### src/rtl/pipelinedec_pkg.sv
// Shared Hamming helpers for the pipelined syndrome corrector.
// Functions work on the widest supported codeword (M=6, N=63); callers
// zero-extend their word and truncate the result to their own width.
package pipelinedec_pkg;

    localparam int DEF_M = 4;
    localparam int MAX_M = 6;
    localparam int MAX_N = (1 << MAX_M) - 1;

    // XOR of the 1-based positions of every set bit in the codeword.
    function automatic logic [MAX_M-1:0] syndrome(input logic [MAX_N-1:0] word, input int m);
        logic [MAX_M-1:0] s;
        s = '0;
        for (int i = 0; i < MAX_N; i++) begin
            if ((i < (1 << m) - 1) && word[i]) begin
                s = s ^ MAX_M'(i + 1);
            end
        end
        return s;
    endfunction

    // One-hot mask selecting bit syn-1; all zeros when syn is zero.
    function automatic logic [MAX_N-1:0] onehot_mask(input logic [MAX_M-1:0] syn, input int m);
        logic [MAX_N-1:0] mask;
        mask = '0;
        for (int i = 0; i < MAX_N; i++) begin
            if ((i < (1 << m) - 1) && (int'(syn) == i + 1)) begin
                mask[i] = 1'b1;
            end
        end
        return mask;
    endfunction

endpackage

### src/rtl/pipelined_syndrome_corrector_xor_vec.sv
// Combinational W-bit XOR, used to flip the erroneous bit of a codeword.
module xor_vec #(
    parameter int W = 15
) (
    input  logic [W-1:0] a,
    input  logic [W-1:0] b,
    output logic [W-1:0] y
);

    assign y = a ^ b;

endmodule

### src/rtl/pipelined_syndrome_corrector.sv
// Three-stage pipelined Hamming single-error corrector with valid/ready
// handshake. Stage 1 captures the word, stage 2 forms the syndrome, stage 3
// flips the addressed bit. All stages advance together; bubbles are kept.
// Optional feature macro ERR_COUNT_EN adds a saturating 16-bit err_count
// output counting delivered words that needed correction.
module pipelined_syndrome_corrector
    import pipelinedec_pkg::*;
#(
    parameter  int M = DEF_M,
    localparam int N = (1 << M) - 1
) (
    input  logic          clk,
    input  logic          rst_n,
    input  logic          in_valid,
    output logic          in_ready,
    input  logic [N-1:0]  in_word,
    output logic          out_valid,
    input  logic          out_ready,
    output logic [N-1:0]  out_word,
    output logic [M-1:0]  out_syn,
    output logic          out_err
`ifdef ERR_COUNT_EN
    ,
    output logic [15:0]   err_count
`endif
);

    logic         adv;
    logic         vld_p0;
    logic         vld_p1;
    logic [N-1:0] word_p0;
    logic [N-1:0] word_p1;
    logic [M-1:0] syn_p1;
    logic [M-1:0] syn_c;
    logic [N-1:0] mask_c;
    logic [N-1:0] fixed_c;

    // The whole pipe moves whenever the output slot is empty or draining.
    assign adv      = !out_valid || out_ready;
    assign in_ready = adv;

    // Valid bits travel with the data; reset drops every in-flight word.
    always_ff @(posedge clk) begin
        if (!rst_n) begin
            vld_p0    <= 1'b0;
            vld_p1    <= 1'b0;
            out_valid <= 1'b0;
        end else if (adv) begin
            vld_p0    <= in_valid;
            vld_p1    <= vld_p0;
            out_valid <= vld_p1;
        end
    end

    // Stage 1: capture the received codeword.
    always_ff @(posedge clk) begin
        if (adv) begin
            word_p0 <= in_word;
        end
    end

    // Stage 2: syndrome as an XOR tree over set-bit positions.
    assign syn_c = M'(syndrome(MAX_N'(word_p0), M));

    always_ff @(posedge clk) begin
        if (adv) begin
            word_p1 <= word_p0;
            syn_p1  <= syn_c;
        end
    end

    // Stage 3: decode syndrome to a one-hot mask and flip that bit.
    assign mask_c = N'(onehot_mask(MAX_M'(syn_p1), M));

    xor_vec #(.W(N)) u_fix (
        .a (word_p1),
        .b (mask_c),
        .y (fixed_c)
    );

    always_ff @(posedge clk) begin
        if (!rst_n) begin
            out_word <= '0;
            out_syn  <= '0;
            out_err  <= 1'b0;
        end else if (adv) begin
            out_word <= fixed_c;
            out_syn  <= syn_p1;
            out_err  <= |syn_p1;
        end
    end

`ifdef ERR_COUNT_EN
    function automatic logic [15:0] sat_inc(input logic [15:0] v);
        return (v == 16'hFFFF) ? v : v + 16'd1;
    endfunction

    // Count corrected words as they leave; sticks at all-ones.
    always_ff @(posedge clk) begin
        if (!rst_n) begin
            err_count <= '0;
        end else if (out_valid && out_ready && out_err) begin
            err_count <= sat_inc(err_count);
        end
    end
`endif

endmodule

### config.mk
export PLATFORM = ihp-sg13g2
export DESIGN_NAME = pipelined_syndrome_corrector
export DESIGN_NICKNAME = d
export VERILOG_FILES = /design/src/rtl/pipelinedec_pkg.sv /design/src/rtl/pipelined_syndrome_corrector_xor_vec.sv /design/src/rtl/pipelined_syndrome_corrector.sv
export SDC_FILE = /design/constraint.sdc
export NUM_CORES = 1
export LEC_CHECK = 0
export ABC_AREA = 0
export BUFFER_PORTS_ARGS = -buffer_cell sg13g2_buf_2
export CORE_MARGIN = 22
export CORE_UTILIZATION = 57
export CTS_BUF_LIST = sg13g2_buf_16
export CTS_CLUSTER_SIZE = 5
export DETAILED_ROUTE_END_ITERATION = 10
export HOLD_SLACK_MARGIN = 0.1
export MAX_ROUTING_LAYER = Metal4
export PLACE_DENSITY_LB_ADDON = 0.3
export SLEW_MARGIN = 20
export SYNTH_ARGS = -nofsm -noshare
export SYNTH_HDL_FRONTEND = slang
export SYNTH_SLANG_ARGS = --single-unit
### constraint.sdc
create_clock -name clk -period 1.35 [get_ports clk]
set_clock_uncertainty 0.2 [all_clocks]
set_input_delay 0.2025 -clock clk [delete_from_list [all_inputs] [get_ports clk]]
set_output_delay 0.2025 -clock clk [all_outputs]
set_load 0.02 [all_outputs]
### ihp-sg13g2_excerpts/config.mk
# From ihp-sg13g2/config.mk (excerpt)
# A value set with ?= is a default, which the design's own settings replace.
export DONT_USE_CELLS += \
sg13g2_lgcp_1 \
sg13g2_sighold \
sg13g2_slgcp_1 \
sg13g2_dfrbp_2
export CORE_MARGIN ?= 17.5
export PLACE_DENSITY ?= 0.65
export MIN_ROUTING_LAYER    ?= Metal2
export MAX_ROUTING_LAYER    ?= Metal5
### ihp-sg13g2_excerpts/tech.lef
# From ihp-sg13g2/lef/sg13g2_tech.lef (excerpt)
LAYER Metal2
  TYPE ROUTING ;
  DIRECTION VERTICAL ;
  PITCH 0.48 ;
  WIDTH 0.20 ;
END Metal2
LAYER Metal3
  TYPE ROUTING ;
  DIRECTION HORIZONTAL ;
  PITCH 0.42 ;
  WIDTH 0.20 ;
END Metal3
LAYER Metal4
  TYPE ROUTING ;
  DIRECTION VERTICAL ;
  PITCH 0.48 ;
  WIDTH 0.20 ;
END Metal4
LAYER Metal5
  TYPE ROUTING ;
  DIRECTION HORIZONTAL ;
  PITCH 0.42 ;
  WIDTH 0.20 ;
END Metal5
# From ihp-sg13g2/lef/sg13g2_stdcell.lef (excerpt)
SITE CoreSite
  CLASS CORE ;
  SIZE 0.48 BY 3.78 ;
END CoreSite
### ihp-sg13g2_excerpts/setRC.tcl
# From ihp-sg13g2/setRC.tcl (excerpt)
# Resistance in kohm and capacitance in pF, per um of wire. Final timing uses extracted values instead.
set_layer_rc -layer Metal2 -resistance 2.53519E-03 -capacitance 1.69121E-04
set_layer_rc -layer Metal3 -resistance 1.54329E-03 -capacitance 1.82832E-04
set_layer_rc -layer Metal4 -resistance 6.31424E-04 -capacitance 1.66454E-04
set_layer_rc -layer Metal5 -resistance 6.84051E-04 -capacitance 8.57431E-05
set_wire_rc -signal -resistance 2.07259E-03 -capacitance 1.73072E-04
set_wire_rc -clock -resistance 2.48603E-03 -capacitance 1.44812E-04
### ihp-sg13g2_excerpts/cells.lib
/* Parts of the Liberty data used for synthesis and timing (excerpt, values as in the source).
   Cells: for some kinds of gate, the type with the most total area after synthesis of run 1. Some
   cells of the worst setup path after layout of run 1 are included. Some of that path's arcs have
   their delay table, in full. Further tables are examples, with their first few index points only.
   Other cells, attributes and tables are omitted. */
/* ihp-sg13g2/lib/sg13g2_stdcell_typ_1p20V_25C.lib */
library (sg13g2_stdcell_typ_1p20V_25C) {
  delay_model : table_lookup;
  capacitive_load_unit (1,pf);
  leakage_power_unit : "1pW";
  time_unit : "1ns";
  voltage_unit : "1V";
  nom_temperature : 25;
  nom_voltage : 1.2;
  operating_conditions (sg13g2_stdcell_typ_1p20V_25C) {
    process : 1;
    temperature : 25;
    voltage : 1.2;
  }
  power_lut_template (POWER_7x7ds1) {
    variable_1 : input_transition_time;
    variable_2 : total_output_net_capacitance;
  }
  lu_table_template (TIMING_DELAY_7x7ds1) {
    variable_1 : input_net_transition;
    variable_2 : total_output_net_capacitance;
  }
  power_lut_template (passive_POWER_7x1ds1) {
    variable_1 : input_transition_time;
  }
  cell (sg13g2_and2_1) {
    area : 9.072;
    cell_leakage_power : 137.61;
    pin (X) {
      direction : "output";
      function : "(A*B)";
    }
    pin (A) {
      direction : "input";
      capacitance : 0.00254256;
      rise_capacitance : 0.00254437;
      fall_capacitance : 0.00254074;
    }
    pin (B) {
      direction : "input";
      capacitance : 0.00253612;
      rise_capacitance : 0.0025895;
      fall_capacitance : 0.00248274;
    }
  }
  cell (sg13g2_buf_4) {
    area : 14.5152;
    pin (X) {
      direction : "output";
      function : "A";
      timing () {
        related_pin : "A";
        timing_sense : positive_unate;
        timing_type : combinational;
        cell_rise (TIMING_DELAY_7x7ds1) {
          index_1 ("0.0186, 0.0966, 0.174, 0.3294, 0.6408, 1.263, 2.5074");
          index_2 ("0.001, 0.0936, 0.156, 0.2592, 0.432, 0.72, 1.2");
          values ( \
            "0.0708627, 0.146472, 0.190494, 0.262318, 0.382614, 0.582578, 0.915767", \
            "0.112562, 0.189354, 0.233147, 0.305124, 0.425221, 0.625319, 0.958699", \
            "0.142069, 0.221334, 0.264958, 0.336668, 0.456993, 0.657009, 0.989728", \
            "0.186016, 0.270647, 0.313167, 0.384914, 0.504516, 0.704125, 1.03711", \
            "0.250398, 0.343617, 0.387176, 0.458528, 0.576566, 0.774763, 1.10751", \
            "0.343592, 0.452729, 0.497676, 0.567669, 0.685707, 0.882699, 1.21466", \
            "0.476174, 0.609273, 0.659483, 0.731131, 0.84833, 1.04444, 1.3752" \
          );
        }
      }
    }
    pin (A) {
      direction : "input";
      capacitance : 0.00370215;
      rise_capacitance : 0.0038592;
      fall_capacitance : 0.00354511;
    }
  }
  cell (sg13g2_dfrbpq_1) {
    area : 48.9888;
    cell_leakage_power : 510.516;
    pin (Q) {
      direction : "output";
      function : "IQ";
      timing () {
        related_pin : "CLK";
        timing_sense : non_unate;
        timing_type : rising_edge;
        cell_fall (TIMING_DELAY_7x7ds1) {
          index_1 ("0.0186, 0.0966, 0.174, 0.3294, 0.6408, 1.263, 2.5074");
          index_2 ("0.001, 0.0234, 0.039, 0.0648, 0.108, 0.18, 0.3");
          values ( \
            "0.154285, 0.209118, 0.243731, 0.300859, 0.396453, 0.555453, 0.820278", \
            "0.191894, 0.246853, 0.281603, 0.338701, 0.434144, 0.593605, 0.857955", \
            "0.217177, 0.272107, 0.306819, 0.363899, 0.459339, 0.618299, 0.883161", \
            "0.253708, 0.308658, 0.343414, 0.400468, 0.495945, 0.654813, 0.919667", \
            "0.304544, 0.359502, 0.394272, 0.451322, 0.546755, 0.705678, 0.97054", \
            "0.373717, 0.428682, 0.463415, 0.520528, 0.615938, 0.774976, 1.03977", \
            "0.460282, 0.51517, 0.549932, 0.607023, 0.702482, 0.861511, 1.12629" \
          );
        }
      }
    }
    pin (CLK) {
      direction : "input";
      capacitance : 0.00276968;
      rise_capacitance : 0.00296935;
      fall_capacitance : 0.00253673;
      internal_power () {
        rise_power (passive_POWER_7x1ds1) {
          index_1 ("0.0186, 0.0966");
          values ( \
            "0.0110468, 0.0106605" \
          );
        }
      }
    }
    pin (D) {
      direction : "input";
      capacitance : 0.00141962;
      rise_capacitance : 0.00140953;
      fall_capacitance : 0.00142972;
    }
    pin (RESET_B) {
      direction : "input";
      capacitance : 0.00508666;
      rise_capacitance : 0.00509659;
      fall_capacitance : 0.00507838;
    }
    ff (IQ,IQN) {
      clear : "RESET_B'";
      clocked_on : "CLK";
      next_state : "D";
    }
  }
  cell (sg13g2_mux2_1) {
    area : 18.144;
    cell_leakage_power : 246.339;
    pin (X) {
      direction : "output";
      function : "(!S*A0)+(S*A1)";
      internal_power () {
        related_pin : "S";
        rise_power (POWER_7x7ds1) {
          index_1 ("0.0186, 0.0966, 0.174");
          index_2 ("0.001, 0.0234");
          values ( \
            "0.00907677, 0.00945737", \
            "0.00898543, 0.00934673", \
            "0.00895423, 0.00924473" \
          );
        }
      }
    }
    pin (A0) {
      direction : "input";
      capacitance : 0.00278055;
      rise_capacitance : 0.00282301;
      fall_capacitance : 0.00273808;
    }
    pin (A1) {
      direction : "input";
      capacitance : 0.00288461;
      rise_capacitance : 0.0029269;
      fall_capacitance : 0.00284232;
    }
    pin (S) {
      direction : "input";
      capacitance : 0.00505031;
      rise_capacitance : 0.00509659;
      fall_capacitance : 0.00500403;
    }
  }
  cell (sg13g2_xnor2_1) {
    area : 14.5152;
    cell_leakage_power : 194.767;
    pin (Y) {
      direction : "output";
      function : "!(A^B)";
    }
    pin (A) {
      direction : "input";
      capacitance : 0.00562179;
      rise_capacitance : 0.00565498;
      fall_capacitance : 0.0055886;
    }
    pin (B) {
      direction : "input";
      capacitance : 0.00508831;
      rise_capacitance : 0.00510961;
      fall_capacitance : 0.00506701;
    }
  }
}
# ---- Cells and area after synthesis of run 1, for the excerpt's cell types
# lib_cell count area_um2
set synth_cell_usage {}
lappend synth_cell_usage {dfrbpq_1 57 2792.4}
lappend synth_cell_usage {mux2_1 35 635.0}
lappend synth_cell_usage {xnor2_1 36 522.5}
lappend synth_cell_usage {and2_1 22 199.6}
lappend synth_cell_usage {buf_4 1 14.5}
lappend synth_cell_usage {{other types (17)} 80 994.3}
lappend synth_cell_usage {{all cells} 231 5158.3}

# ---- Worst setup path after layout of run 1, arc by arc
# Loads are pin plus wire capacitance. Wire resistance can move a delay away from a plain table lookup.
dict set report layout_launch {
  path_type {register -> output}
  launch_clock_arrival_ns 0.2086
}
# lib_cell arc edge_in_out wire_delay_in_ns input_transition_ns fanout load_cap_pF cell_delay_ns
set layout_arcs {}
lappend layout_arcs {dfrbpq_1 {CLK -> Q} {rise -> fall} 0.0000 0.0227 2 0.0078 0.1728}
lappend layout_arcs {nand2b_1 {B -> Y} {fall -> rise} 0.0001 0.0328 2 0.0078 0.0515}
lappend layout_arcs {buf_2 {A -> X} {rise -> rise} 0.0001 0.0467 8 0.0391 0.1277}
lappend layout_arcs {buf_4 {A -> X} {rise -> rise} 0.0010 0.0886 8 0.0452 0.1444}
lappend layout_arcs {buf_2 {A -> X} {rise -> rise} 0.0009 0.0613 1 0.0224 0.1094}
dict set report layout_capture {
  arrival_ns 0.8167
  required_ns 0.9475
  slack_ns 0.1308
}

==> impl_metrics.json, run 1 <==
{
  "num_antenna_cells": 0,
  "setup_slack_ns": 0.131,
  "synth_cell_type_count": 22,
  "setup_tns_ns": 0,
  "cap_violations": 0,
  "cts_resized": 0,
  "cts_tree": "built",
  "syn-cell-area_um2": 5160,
  "p_leak_nw": 178,
  "cts-htree-levels": 4,
  "clk_pin_slew_worst_paths_ns": 0.02,
  "period_needed_ns": 1.22,
  "grt_max_degree": 17,
  "die_h_um": 139,
  "drtPass1Iterations": 4,
  "seq_area_frac_synth_pct": 54.1,
  "rsz0062_at_grt": "no",
  "hold_buffers": 17,
  "clock-root-buffer": "buf_16",
  "io_pins": 41,
  "min_to": "word_p1[2]",
  "cp_max_fo": 8,
  "ys_ff_latch": 57,
  "violations": "max-fanout violations",
  "synth_cells": 231,
  "drc": 0,
  "regArea_um2": 2790,
  "crit_buf_inv": 3,
  "grt.overflow.total": 0,
  "r2r-end": "word_p0[6]",
  "status": "finished, violations left",
  "max_slew.worst_pin.slew_ns": 0.202,
  "startpoint_type": "register",
  "multi_input_area_um2": 1980,
  "holdCritStartpoint": "word_p1[2]",
  "drv_slew": 0,
  "cts_setup_buffers": 0,
  "cpLargestDelayFamily": "buffers and inverters",
  "yosys_warnings": 1,
  "power_per_cell_area_nw_per_um2": 883,
  "drive_above_1_share_pct": 19.5,
  "drt_iter0_drc": 62,
  "port_buffers": 40,
  "startpoint": "out_valid",
  "crit_top_cell": "buf_2",
  "grt_antenna_before_repair": 0,
  "avgSynthCellArea_um2": 22.3,
  "vias_per_cell": 4.83,
  "ff2ff_path_depth": 5,
  "routabilityCongestion": 0.638,
  "drtAntennaViolNets": 0,
  "worst_setup_path_end_kind": "output port",
  "clockBufferDepth": 2,
  "hold_class": "reg -> reg",
  "ir_worst_vdd_uv": 12600,
  "grt_pass1_wl_mm": 12.9,
  "r2r-start": "out_valid",
  "routedWlPerCell_um": 20.8,
  "areaGrowthSynthToFinish_pct": 32.1,
  "critPathKind": "reg -> out",
  "grt_pass1_vias": 2063,
  "fp.coreArea_um2": 8620,
  "die-area_um2": 19400,
  "slew_headroom_pct": 91.9,
  "cts_buffers": 17,
  "hold_violations": 0,
  "rows": 24,
  "clk_latency_ns": 0.21,
  "ys.flop_type": "dfrbpq_1",
  "fillers": 323,
  "fmax_ghz": 0.820,
  "setup_viol": 0,
  "drv_fanout": 1,
  "utilization_pct": 79.0,
  "worstPathArrival_ns": 0.82,
  "worstPathCellList": "nand2b_1 > buf_2 > buf_4 > buf_2",
  "period_share_pct": 90.3,
  "die_w_um": 139,
  "initial_core_util_pct": 59.8,
  "tap_cells": 0,
  "critical_path_required_ns": 0.95,
  "cts_num_sinks": 57,
  "grt_usage_pct": 8.51,
  "slowest_delay_ns": 0.17,
  "preCtsSetupSlack_ns": 0.0905,
  "final_nets": 389,
  "routed_wl_mm": 7.80,
  "dpl.hpwl_mm": 5.79,
  "num_vias": 1811,
  "ff2ff_setup_slack_ns": 0.20,
  "hold_depth": 1,
  "crit_slowest_cell": "dfrbpq_1"
}
[worst max-delay path by stage]
stage                 endpoint  cells after the start
CTS                   in_ready                      4
global route          in_ready                      4
detailed placement  word_p0[6]                      6
global placement    word_p0[8]                      6
floorplan            syn_p1[0]                      5
finish                in_ready                      4
[area by class of cell]
type	count	share of cell area, %
Sequential cell	57	41.0
Multi-Input combinational cell	158	29.1
Timing Repair Buffer	79	12.0
Clock buffer	17	11.3
Tie cell	57	6.07
Clock inverter	7	0.559
[layer usage]
metal | share of wire, % | GRT usage, % | vias to the layer above | wire (µm)
Metal3 | 45 | 9.66 | 19 | 3480
Metal2 | 54 | 15.5 | 760 | 4230
Metal1 | - | - | 1032 | -
Metal4 | 1.2 | 0 | 0 | 96
Metal5 | 0 | - | - | 0
[through the flow]
step / cells / area (µm²) / power, mW / hold slack, ns
global placement: 334 / 5730 / 3.52 / 0.117
global route: 375 / 6810 / 6.22 / 0.127
detailed placement: 334 / 5730 / 3.55 / 0.122
CTS: 375 / 6810 / 6.05 / 0.129
floorplan: 287 / 5560 / 3.53 / 0.0890
finish: 375 / 6810 / 6.02 / 0.125
[report_power, final]
part | total (mW) | switching (mW) | internal (mW)
sequential | 2.73 | 0.156 | 2.57
combinational | 0.842 | 0.404 | 0.438
clock | 2.45 | 0.622 | 1.83
[flip-flops by register name, summed over array words and instances, names as in the netlist]
signal     cells
out_err        1
out_syn        4
out_valid      1
out_word      15
syn_p1         4
vld_p0         1
vld_p1         1
word_p0       15
word_p1       15
[cell usage in the layout, fill, tap and decap left out]
cell type and count:
a21oi_1 19, and2_1 22, buf_1 18, buf_16 17
buf_2 42, buf_4 2, dfrbpq_1 57, dlygate4sd3_1 17
inv_1 7, mux2_1 35, mux2_2 2, nand2_2 2
nand2b_1 2, nand2b_2 4, nor2_1 27, nor3_1 2
nor3_2 4, nor4_1 1, o21ai_1 1, tiehi 57
xnor2_1 36, xor2_1 1
[cell usage after synthesis, types with 2 or more instances]
| cell type | number | area (µm²) |
|---|---|---|
| mux2_2 | 2 | 39.9 |
| and2_1 | 22 | 200 |
| nand2_2 | 2 | 21.8 |
| nand2b_1 | 2 | 18.1 |
| dfrbpq_1 | 57 | 2790 |
| nor3_2 | 4 | 65.3 |
| nand2b_2 | 4 | 58.1 |
| nor2_1 | 27 | 196 |
| a21oi_1 | 19 | 172 |
| buf_16 | 4 | 181 |
| buf_8 | 6 | 142 |
| buf_2 | 2 | 18.1 |
| mux2_1 | 35 | 635 |
| xnor2_1 | 36 | 523 |
| nor3_1 | 2 | 18.1 |
[kinds of logic after synthesis]
| group | share of synthesized area [%] |
|---|---|
| other cells | 0.141 |
| simple gates | 11.4 |
| xor+xnor | 10.4 |
| mux | 13.1 |
| buf+inv | 7.32 |
| compound gates | 3.52 |
| flops | 54.1 |
Note: power is estimated with default switching activity, not from simulation.
==> run 2, diff against run 1 <==
Settings changed: GPL_ROUTABILITY_DRIVEN set to 1.
Clock period 1.35 ns to 1.4 ns, I/O delays scaled along.
==> run 2 against run 1 <==
Design area up 0.16%. Clock power is 3% lower. Largest cell class unchanged. Routed wire length up 7.2%. The run still ends with max-fanout violations unresolved. Sequential share of layout area fell by 0.065 points. Critical endpoint unchanged.
==> impl_metrics.json, run 2 (synthesis results as in run 1) <==
{
  "period_share_pct": 88.0,
  "status": "finished, violations left",
  "hold_class": "reg -> reg",
  "fp.coreArea_um2": 8620,
  "grt_antenna_before_repair": 0,
  "io_pins": 41,
  "wl_metal4_um": 69,
  "critical_path_required_ns": 0.99,
  "final_nets": 390,
  "grt_pass1_vias": 2048,
  "crit_buf_inv": 3,
  "crit_top_cell": "buf_4",
  "cts-htree-levels": 4,
  "worstPathArrival_ns": 0.82,
  "hold_violations": 0,
  "areaGrowthSynthToFinish_pct": 32.3,
  "cpLargestDelayFamily": "buffers and inverters",
  "drtPass1Iterations": 4,
  "crit_slowest_cell": "dfrbpq_1",
  "clockBufferDepth": 2,
  "die-area_um2": 19400,
  "design_area_um2": 6830,
  "drc": 0,
  "startpoint_type": "register",
  "setup_viol": 0,
  "num_vias": 1809,
  "hold_depth": 1,
  "clock-root-buffer": "buf_16",
  "final_cell_mix": "57 x dfrbpq_1, 57 x tiehi, 44 x buf_2",
  "slew_headroom_pct": 90.8,
  "routed_wl_mm": 8.36,
  "violations": "max-fanout violations",
  "cts_tree": "built",
  "drive_above_1_share_pct": 19.9,
  "setup_tns_ns": 0,
  "metal3_length_mm": 3.47,
  "drv_fanout": 1,
  "slowest_delay_ns": 0.18,
  "hold_ws_ns": 0.124,
  "drv_slew": 0,
  "reg_top3": "out_word: 15 flops, word_p0: 15 flops, word_p1: 15 flops",
  "dpl_cell_area_um2": 5740,
  "p_total_mw": 5.83,
  "worst_setup_path_end_kind": "output port",
  "die_h_um": 139,
  "cts_num_sinks": 57,
  "grt_max_degree": 17,
  "dpl.hpwl_mm": 5.77,
  "cap_violations": 0,
  "drt_iter0_drc": 88,
  "power_per_cell_area_nw_per_um2": 854,
  "ir_worst_vdd_uv": 6640,
  "clk_latency_ns": 0.21,
  "cp_max_fo": 7,
  "rows": 24,
  "worstPathCellList": "nand2b_1 > buf_4 > buf_4 > buf_2",
  "critPathKind": "reg -> out",
  "cts_buffers": 17,
  "grt.overflow.total": 0,
  "clk_pin_slew_worst_paths_ns": 0.02,
  "tap_cells": 0,
  "vias_per_cell": 4.81,
  "grt_usage_pct": 9.21,
  "utilization_pct": 79.2,
  "period_needed_ns": 1.23,
  "rsz0062_at_grt": "no",
  "routabilityCongestion": 0.634,
  "fmax_ghz": 0.812,
  "drtAntennaViolNets": 0,
  "die_w_um": 139,
  "ff2ff_path_depth": 4,
  "p_leak_nw": 177,
  "initial_core_util_pct": 59.8,
  "num_antenna_cells": 0,
  "grt_pass1_wl_mm": 13.6,
  "routedWlPerCell_um": 22.2,
  "metal2_length_mm": 4.82,
  "max_slew.worst_pin.slew_ns": 0.230,
  "port_buffers": 40,
  "worstSetupPathDepth": 4
}
-- run 2: cell count changes in the layout (fill, tap and decap cells not counted), sizes merged --
cell and delta:
buf +1
-- run 2: metal layers --
layer,global-route usage [%],part of all wire (%)
Metal5,-,0
Metal4,0,0.83
Metal3,10.3,42
Metal2,17.0,58
-- run 2: final cells by class --
class,count,area [µm²]
Multi-Input combinational cell,158,1980
Tie cell,57,414
Clock buffer,17,771
Timing Repair Buffer,80,829
Clock inverter,7,38.1
Fill cell,319,1800
Sequential cell,57,2790
-- run 2: path summary, 6_finish.rpt --
path	start	end	slack, ns
setup / recovery	out_valid	in_ready	0.17
hold / removal	word_p1[10]	word_p1[10]	0.12
setup reg to reg	out_valid	word_p0[6]	0.24
hold reg to reg	word_p1[10]	word_p1[10]	0.12
-- run 2: metrics by stage --
step / setup slack (ns) / std cells
finish: 0.169 / 376
global route: 0.0860 / 376
CTS: 0.138 / 376
detailed placement: 0.117 / 335
global placement: 0.134 / 334
floorplan: 0.355 / 287
-- run 2: what timing repair did --
item                                   4_1_cts  5_1_grt
endpoints found under the hold margin       23        0
hold buffers                                17        0
setup endpoints to repair                    0        0
gates resized for setup                      0        0
setup buffers                                0        0
-- run 2: where the power goes --
group / internal, mW / total, mW / switching [mW]
sequential: 2.48 / 2.62 / 0.145
clock: 1.76 / 2.38 / 0.623
combinational: 0.423 / 0.822 / 0.399
==> run 3, diff against run 2 <==
Settings changed: ABC_AREA 0 to 1, CTS_CLUSTER_DIAMETER set to 80.
==> run 3 against run 2 <==
The flow still finishes with violations (max-fanout violations). Highest routed layer unchanged. Register-to-register slack worse by 0.03 ns. Fmax fell by 2.7%. Hold slack got worse by 0.024 ns. First-iteration DRC count rose by 48%. Critical endpoint unchanged. Largest power group unchanged.
==> impl_metrics.json, run 3 <==
{
  "grt_pass1_vias": 2240,
  "clk_pin_slew_worst_paths_ns": 0.02,
  "grt.overflow.total": 0,
  "violations": "max-fanout violations",
  "cap_violations": 0,
  "routed_wl_mm": 9.03,
  "clk_latency_ns": 0.21,
  "drtAntennaViolNets": 0,
  "rows": 24,
  "r2r-end": "word_p1[3]",
  "period_needed_ns": 1.27,
  "p_total_mw": 5.61,
  "slew_headroom_pct": 91.6,
  "ys_ff_latch": 57,
  "die_h_um": 138,
  "grt_pass1_wl_mm": 14.3,
  "grt_antenna_before_repair": 0,
  "min_to": "word_p1[2]",
  "worst_setup_path_end_kind": "output port",
  "synth_commonest_cells": "57 x dfrbpq_1, 40 x a21oi_1, 28 x nand2_1, 27 x o21ai_1, 26 x xnor2_1",
  "fmax_ghz": 0.790,
  "synth_cell_type_count": 21,
  "drv_slew": 0,
  "die_w_um": 138,
  "cts_buffers": 17,
  "port_buffers": 40,
  "grt_max_degree": 17,
  "vias_per_cell": 5.06,
  "final_cell_mix": "57 x dfrbpq_1, 57 x tiehi, 43 x buf_2",
  "status": "finished, violations left",
  "syn-cell-area_um2": 5000,
  "cts_resized": 0,
  "crit_slowest_cell": "dfrbpq_1",
  "die-area_um2": 18900,
  "dpl.hpwl_mm": 6.33,
  "holdCritStartpoint": "word_p1[2]",
  "fp.coreArea_um2": 8450,
  "hold_class": "reg -> reg",
  "routabilityCongestion": 0.619,
  "initial_core_util_pct": 59.1,
  "crit_buf_inv": 3,
  "synth_cells": 279,
  "synth_top_area_share_pct": 55.9,
  "p_leak_nw": 157,
  "ys_top_cells_by_area": "dfrbpq_1 56%, xnor2_1 7.6%, a21oi_1 7.3%",
  "drc": 0,
  "drive_above_1_share_pct": 16.8,
  "final_nets": 443,
  "setup_viol": 0,
  "critPathKind": "reg -> out",
  "critical_path_required_ns": 0.99,
  "tap_cells": 0,
  "areaGrowthSynthToFinish_pct": 38.0,
  "ff2ff_path_depth": 6,
  "num_antenna_cells": 0,
  "routedWlPerCell_um": 21.0,
  "hold_ws_ns": 0.100,
  "yosysTopAreaCell": "dfrbpq_1",
  "rsz0062_at_grt": "no",
  "slowest_delay_ns": 0.18,
  "drtPass1Iterations": 4,
  "hold_depth": 2,
  "dp.cells": 386,
  "clockBufferDepth": 2,
  "cts_num_sinks": 57,
  "seq_area_frac_synth_pct": 55.9,
  "avgSynthCellArea_um2": 17.9,
  "num_vias": 2170,
  "cts_tree": "built",
  "ir_worst_vdd_uv": 8800,
  "hold_violations": 0,
  "cts-htree-levels": 4,
  "startpoint_type": "register",
  "setup_tns_ns": 0,
  "drt_iter0_drc": 130,
  "final_cells": 429,
  "clock-root-buffer": "buf_16",
  "worstPathCellList": "nor2b_2 > inv_2 > buf_1 > buf_2",
  "r2r-start": "out_valid",
  "synthMostInstantiatedCell": "dfrbpq_1",
  "drv_fanout": 1,
  "worstPathArrival_ns": 0.86,
  "utilization_pct": 81.6,
  "grt_usage_pct": 9.58,
  "cp_max_fo": 6,
  "ys.flop_type": "dfrbpq_1",
  "max_slew.worst_pin.slew_ns": 0.211,
  "yosys_warnings": 1,
  "io_pins": 41,
  "reg_top3": "out_word: 15 flops, word_p0: 15 flops, word_p1: 15 flops",
  "period_share_pct": 90.4,
  "cpLargestDelayFamily": "buffers and inverters",
  "ff2ff_setup_slack_ns": 0.21,
  "power_per_cell_area_nw_per_um2": 813
}
[run 3: worst min-delay path, cell delays in order, from the launching register on]
cell and delay, ns:
dfrbpq_1 0.18, nand2_1 0.04, o21ai_1 0.04
[run 3: repair_timing]
| item | 4_1_cts | 5_1_grt |
|---|---|---|
| hold buffers | 19 | 0 |
| endpoints found under the hold margin | 20 | 0 |
| setup buffers | 0 | 0 |
[run 3: worst max path at each step]
stage,depth (start not counted),from,endpoint
finish,4,out_valid,in_ready
global route,4,out_valid,in_ready
CTS,4,out_valid,in_ready
floorplan,4,out_valid,in_ready
detailed placement,5,out_ready,word_p0[4]
global placement,5,out_ready,word_p0[10]
[run 3: power by group]
group | switching, mW | internal (mW)
sequential | 0.105 | 2.46
clock | 0.609 | 1.76
combinational | 0.385 | 0.289
[run 3: metal layers]
metal	GRT usage [%]	wire length [µm]	vias to the layer above
Metal1	-	-	1188
Metal3	9.64	3500	58
Metal5	-	0	-
Metal2	18.7	5220	924
Metal4	0.416	311	0
[run 3: logic make-up after synthesis]
kind of cell,after synthesis,synth area share (%)
compound gates,67,12.2
xor+xnor,37,10.8
buf+inv,38,6.18
flops,57,55.9
mux,10,3.67
other cells,1,0.145
simple gates,69,11.2
[run 3: stage by stage]
stage	setup WS [ns]	instance area (µm²)
5_1_grt	0.0116	6890
4_1_cts	0.133	6890
2_1_floorplan	0.370	5400
6_report	0.134	6890
3_3_place_gp	0.228	5770
3_5_place_dp	0.198	5770
[run 3: cell type report]
cell class	instances	area, µm²
inverter	25	138
clock inverter	7	38.1
multi-input combinational	183	1890
timing repair buffer	83	853
fill	312	1550
tie	57	414
clock buffer	17	771
sequential	57	2790
